<file path="config.mk">
export PLATFORM = asap7
export DESIGN_NAME = reg_file
export DESIGN_NICKNAME = d
export VERILOG_FILES = /design/src/rtl/reg_file.sv
export SDC_FILE = /design/constraint.sdc
export NUM_CORES = 2
export LEC_CHECK = 0
export ABC_AREA = 1
export ABC_CLOCK_PERIOD_IN_PS = 320
export BUFFER_PORTS_ARGS = -buffer_cell BUFx2_ASAP7_75t_R
export CELL_PAD_IN_SITES_DETAIL_PLACEMENT = 1
export CELL_PAD_IN_SITES_GLOBAL_PLACEMENT = 2
export CORE_MARGIN = 1
export CORE_UTILIZATION = 30
export CORNER = TC
export CTS_CLUSTER_DIAMETER = 8
export DETAILED_ROUTE_END_ITERATION = 12
export GPL_TIMING_DRIVEN = 0
export HOLD_SLACK_MARGIN = 3.0
export PLACE_DENSITY = 0.66
export SETUP_SLACK_MARGIN = 40.0
export SYNTH_ARGS = -nofsm -noshare
export SYNTH_HDL_FRONTEND = slang
export SYNTH_SLANG_ARGS = --single-unit
</file>
<file path="constraint.sdc">
# times in ps, capacitances in fF
create_clock -name clk -period 320 [get_ports clk]
set_input_delay 0 -clock clk [delete_from_list [all_inputs] [get_ports clk]]
set_output_delay 0 -clock clk [all_outputs]
set_load 0.5 [all_outputs]
</file>
<file path="src/rtl/reg_file.sv">
// reg_file: MIPS 32x32 GPR file with HI/LO pair, debug read port and write counter.
// Define REG_FILE_BYPASS_EN for write-first bypass on read_data1/2 and hi_out/lo_out.
module reg_file #(
  parameter logic [31:0] SP_INIT = 32'h0000_3FFC,
  parameter logic [31:0] GP_INIT = 32'h0000_1800,
  parameter int          DBG_EN  = 1
) (
  input  logic        clk,
  input  logic        reset,
  input  logic [4:0]  read_reg1,
  input  logic [4:0]  read_reg2,
  output logic [31:0] read_data1,
  output logic [31:0] read_data2,
  input  logic        reg_write,
  input  logic [4:0]  write_reg,
  input  logic [31:0] write_data,
  input  logic        hilo_write,
  input  logic [31:0] hi_in,
  input  logic [31:0] lo_in,
  output logic [31:0] hi_out,
  output logic [31:0] lo_out,
  input  logic [4:0]  dbg_reg,
  output logic [31:0] dbg_data,
  output logic [15:0] write_count
);
  logic [31:0] gpr_q [32];
  logic [31:0] gpr_d [32];
  logic [31:0] hi_q, hi_d, lo_q, lo_d;
  logic [15:0] wc_q, wc_d;
  logic        gpr_we, hilo_we;
  always_comb begin
    gpr_we  = reg_write && !reset && write_reg != 5'd0;
    hilo_we = hilo_write && !reset;
    gpr_d   = gpr_q;
    if (gpr_we) gpr_d[write_reg] = write_data;
    wc_d = wc_q + {15'd0, gpr_we};
    hi_d = hilo_we ? hi_in : hi_q;
    lo_d = hilo_we ? lo_in : lo_q;
  end
  always_ff @(posedge clk) begin
    if (reset) begin
      for (int i = 0; i < 32; i++)
        gpr_q[i] <= (i == 28) ? GP_INIT : (i == 29) ? SP_INIT : 32'h0;
      hi_q <= '0;
      lo_q <= '0;
      wc_q <= '0;
    end else begin
      gpr_q <= gpr_d;
      hi_q  <= hi_d;
      lo_q  <= lo_d;
      wc_q  <= wc_d;
    end
  end
  always_comb begin
`ifdef REG_FILE_BYPASS_EN
    read_data1 = (read_reg1 == 5'd0) ? '0 : (gpr_we && write_reg == read_reg1) ? write_data : gpr_q[read_reg1];
    read_data2 = (read_reg2 == 5'd0) ? '0 : (gpr_we && write_reg == read_reg2) ? write_data : gpr_q[read_reg2];
    hi_out     = hilo_we ? hi_in : hi_q;
    lo_out     = hilo_we ? lo_in : lo_q;
`else
    read_data1 = (read_reg1 == 5'd0) ? '0 : gpr_q[read_reg1];
    read_data2 = (read_reg2 == 5'd0) ? '0 : gpr_q[read_reg2];
    hi_out     = hi_q;
    lo_out     = lo_q;
`endif
    dbg_data    = (DBG_EN == 0 || dbg_reg == 5'd0) ? '0 : gpr_q[dbg_reg];
    write_count = wc_q;
  end
endmodule

</file>
Yosys cells after proc, flatten, opt, wreduce, memory -nomap -nowiden
Cells that the tools add are included.
Widths: inputs -> output; s select.
- memories: 0
- input bits: 120
- register bits after elaboration: 1104
- bits in writable memories: 0
- bits in latches: 0
- word-level logic and storage cells: 69
- ROM bits: 0
- multiply operators: 0
- divide/modulo/power cells: 0
- $lt $le $gt $ge: 5
- muxes and demuxes: 15
- reduce and logical (&&, ||, !) cells: 9
- bitwise logic cells: 4
- add/subtract/negate cells: 1
- equal/unequal tests: 0
- shifts and indexed selects: 0
- operators with widths (kind ; number):
    $bwmux 1024 ; 1
    $bmux 32 s5 ; 3
    $mux 32 ; 10
    $demux 32 s5 ; 1
    $ge 6x6->1 const B ; 4
    $not 5->6 ; 4
    $add 16x1->16 ; 1
    $logic_not 5->1 ; 3
    $lt 6x1->1 const B ; 1
    $reduce_bool 5->1 ; 1
    $logic_and 1x1->1 ; 4
    $logic_not 1->1 ; 1

Longest topological paths before layout
- word-level depth: 6
- gate-level depth with buffers: 10
- mapped depth without buffers: 8

Least setup slack after synthesis
No wires, ideal clock.
- path kind: register to register
- from: register wc_q[2] (netlist: write_count[2])
- to: register wc_q[9] (netlist: write_count[9])
- library setup time: 20.6 ps
- path slack: 68.3 ps
- buffers on the path: 0
- cell stages (with the launch flop): 7
- arrival time: 231.1 ps
- path through: DFFHQNx1 > NOR2x1 > AND3x1 > NAND3x2 > NOR2x1 > XOR2x2 > NOR2x1
- word-level cells in the longest chain between the ends: 1
- ends and longest elaborated chain (item ; RTL line ; source):
    start, declared ; 29 ; logic [15:0] wc_q, wc_d;
    start signal, assigned ; 51 ; wc_q <= wc_d;
    $add 16x1->16 ; 36 ; wc_d = wc_q + {15'd0, gpr_we};
Every way passes these cells.
A chain may end at the register's enable or synchronous reset.

Worst setup path after layout
- from: input port dbg_reg[1]
- to: output port dbg_data[10]
- word-level cells in the longest chain between the ends: 5
- elaborated cells between the ends (all ways): 6
- those cells by class: mux: 4; bitwise: 1; reduce/logical: 1
- ends and longest elaborated chain (item ; RTL line ; source):
    start, declared ; 22 ; input logic [4:0] dbg_reg,
    $not 5->6 (implied by the code) ; 66 ; dbg_data = (DBG_EN == 0 || dbg_reg == 5'd0) ? '0 : gpr_q[dbg_reg];
    $bmux 32 s5 ; 66 ;
    $mux 32 (implied by the code) (2 in series) ; 66 ;
    $mux 32 (*) ; 66 ;
    end, declared ; 23 ; output logic [31:0] dbg_data,
Mark *: on every way between the ends. The rest lies on a longest branch, timed or not. The select of a mux whose other input is x is not followed.

==> results.sh <==
export IMPL_min_to="gpr_q[66]"
export IMPL_row_count=227
export IMPL_insertion_delay_ps=134
export IMPL_violations="setup timing"
export IMPL_grt_usage_pct=23.7
export IMPL_crit_path_max_fanout=10
export IMPL_crit_required_ps=320
export IMPL_r2r_start="write_count[2]"
export IMPL_status="finished with violations"
export IMPL_vias_per_cell=11.1
export IMPL_via_count=125000
export IMPL_place_gp_congestion=0.770
export IMPL_syn2layout_area_growth_pct=19.1
export IMPL_worstHoldPathCells=6
export IMPL_slew_violations=0
export IMPL_dr_first_iter_drc_count=2834
export IMPL_setup_viol=96
export IMPL_hp_start="write_data[2]"
export IMPL_totalWireLength_mm=83.8
export IMPL_firstDrtPassIters=6
export IMPL_cts_htree_levels=3
export IMPL_synth_warnings=1
export IMPL_cts_buffer_depth=4
export IMPL_finalCriticalPeriod_ps=412
export IMPL_ir_drop_mv=6.82
export IMPL_final_net_count=10600
export IMPL_worst_pin_slew_ps=238
export IMPL_ys_types=36
export IMPL_synthesis_area_per_instance_um2=0.126
export IMPL_hold_violations=0
export IMPL_grt_pass1_vias=96000
export IMPL_fin_area_um2=1350
export IMPL_syn_nets=9085
export IMPL_clkSlewWorstSetupHoldPaths_ps=19
export IMPL_grt_max_degree=23
export IMPL_max_cap_viol_count=0
export IMPL_fmax_ghz=2.43
export IMPL_start_util_pct=30.1
export IMPL_ys_ff_latch=1072
export IMPL_tns_ps=-6768
export IMPL_io_buffers=281
export IMPL_dieArea_um2=4020
export IMPL_die_x_um=63.4
export IMPL_crit_arrival_ps=412
export IMPL_fin_crit_sh_pct=129
export IMPL_hpwlAfterDp_mm=59.8
export IMPL_hold_worst_slack_ps=14.2
export IMPL_mostFrequentLayoutCells="BUFx2 (1705), NAND2x1 (1088), DFFHQNx1 (988)"
export IMPL_reg2reg_depth=6
export IMPL_clock_sinks=1072
export IMPL_dp_slack_ps=-117
export IMPL_rsz0062_at_grt="yes"
export IMPL_power_density_nw_per_um2=10200
export IMPL_power_leakage_nw=1240
export IMPL_min_path_type="input pin to flip-flop"
export IMPL_worst_slack_ps=-92.3
export IMPL_r2r_setup_slack_ps=64
export IMPL_drc_errors=0
export IMPL_crit_type="input pin to primary output"
export IMPL_synth_cell_area_um2=1130
export IMPL_grt_overflow_total=0
export IMPL_coreArea_um2=3760
export IMPL_relSlewSlack_pct=25.6
export IMPL_grt_pass1_wl_mm=101
export IMPL_startpoint_type="input pin"
export IMPL_dp_cells=9929
export IMPL_crit_path_end_kind="primary output"
export IMPL_final_cell_count_no_fill=11300
export IMPL_fin_skew_ps=5.79
export IMPL_fin_util_pct=35.8
export IMPL_final_antenna_net_count=0
export IMPL_numCtsBuffers=120
export IMPL_avgRoutedWirePerCell_um=7.44
export IMPL_power_mw=13.7
export IMPL_cts_tree="built"
export IMPL_placed_area_um2=1170
export IMPL_syn_inst=8965
export IMPL_ys_seq_area_share_pct=27.6
export IMPL_final_common_cell="BUFx2"
export IMPL_antenna_cells=0
export IMPL_rr_endpoint="write_count[9]"
export IMPL_num_io_pins=296
export IMPL_drive_gt1_share_pct=44.4
export IMPL_cts_root_buf="BUFx16f"
export IMPL_die_h_um=63.4
-- critical path, cell delays in order --
cell      delay (ps)
BUFx2             27
INVx1             26
BUFx3             31
BUFx3             54
BUFx3             56
AOI211x1          25
OAI21x1           29
AOI21x1           18
OAI21x1           44
NAND2x1           29
BUFx3             27
-- registers in the layout (all words and copies together) (netlist names) --
| register | count |
|---|---|
| write_count | 16 |
| lo_out | 32 |
| gpr_q | 992 |
| hi_out | 32 |
-- cells by family (layout without fill, tap and decap cells) --
logic type                Yosys count  count (layout)  synth area share (%)
AOI/OAI and AO/OA                4315            4315                  46.3
and+or+nand+nor                  2215            2215                  17.5
buffers and inverters            1362            2975                  8.52
DFF                              1072            1072                  27.6
xor gates and xnor gates            1               1                0.0142
-- worst max path at each step --
| stage | to | slack (ps) | start |
|---|---|---|---|
| 6_report | dbg_data[10] | -92 | dbg_reg[1] |
| 5_1_grt | read_data1[7] | -86 | gpr_q[871] |
| 4_1_cts | read_data2[18] | -87 | gpr_q[146] |
| 3_5_place_dp | dbg_data[23] | -117 | dbg_reg[1] |
| 3_3_place_gp | dbg_data[23] | -122 | dbg_reg[1] |
| 2_1_floorplan | write_count[9] | 68 | write_count[2] |
-- report_power, final --
part | switching [mW] | leakage (nW) | internal, mW
clock network | 2.50 | 113 | 4.37
registers | 0.0558 | 240 | 4.04
logic | 1.90 | 888 | 0.852
-- cell type report --
| cell class | instances | area [um2] |
|---|---|---|
| repair buffers | 1393 | 109 |
| inverters | 350 | 15.7 |
| plain buffers | 1012 | 82.3 |
| well taps | 683 | 19.9 |
| flip-flops and latches | 1072 | 314 |
| fillers | 21600 | 2410 |
| clock buffers | 149 | 58.3 |
| multi-input cells | 6531 | 725 |
| clock inverters | 71 | 23.4 |
-- Yosys cell counts (all sizes together) --
| cell type | count | share of area (%) |
|---|---|---|
| NAND2 | 1137 | 9.0 |
| DFFHQN | 1072 | 28 |
| BUF | 1012 | 7.2 |
| OAI21 | 968 | 10 |
| OA211 | 960 | 9.9 |
| AOI21 | 751 | 7.7 |
| AOI211 | 637 | 9.9 |
| AND2 | 636 | 4.9 |
| AO21 | 585 | 4.5 |
| NOR2 | 356 | 2.8 |
| INV | 350 | 1.4 |
| OA21 | 277 | 2.5 |
| OAI22 | 119 | 1.5 |
| AND3 | 34 | 0.26 |
| NAND3 | 23 | 0.34 |
| OR3 | 21 | 0.16 |
| AOI221 | 8 | 0.14 |
| NOR3 | 6 | 0.097 |
| AO22 | 5 | 0.058 |
| AOI22 | 4 | 0.052 |
| AND4 | 1 | 0.0090 |
| OA221 | 1 | 0.021 |
| OR2 | 1 | 0.0077 |
| XOR2 | 1 | 0.014 |
-- layer usage --
| metal | part of all wire [%] | routed length, um | track usage (%) | up-vias |
|---|---|---|---|---|
| M1 | - | - | - | 34800 |
| M2 | 29 | 24300 | 43.1 | 69400 |
| M3 | 41 | 34500 | 42.3 | 16000 |
| M4 | 20 | 16600 | 19.8 | 4126 |
| M5 | 9.2 | 7730 | 12.6 | 440 |
| M6 | 0.69 | 575 | 0.628 | 47 |
| M7 | 0.14 | 114 | 0.171 | - |
-- what timing repair did --
item,4_1_cts,5_1_grt
resized for setup,245,70
hold buffers,783,0
setup buffers,250,79
endpoints found under the hold margin,1072,0
pin swaps,285,105
setup endpoints to repair,97,113
Note: power is estimated with default switching activity, not from simulation.
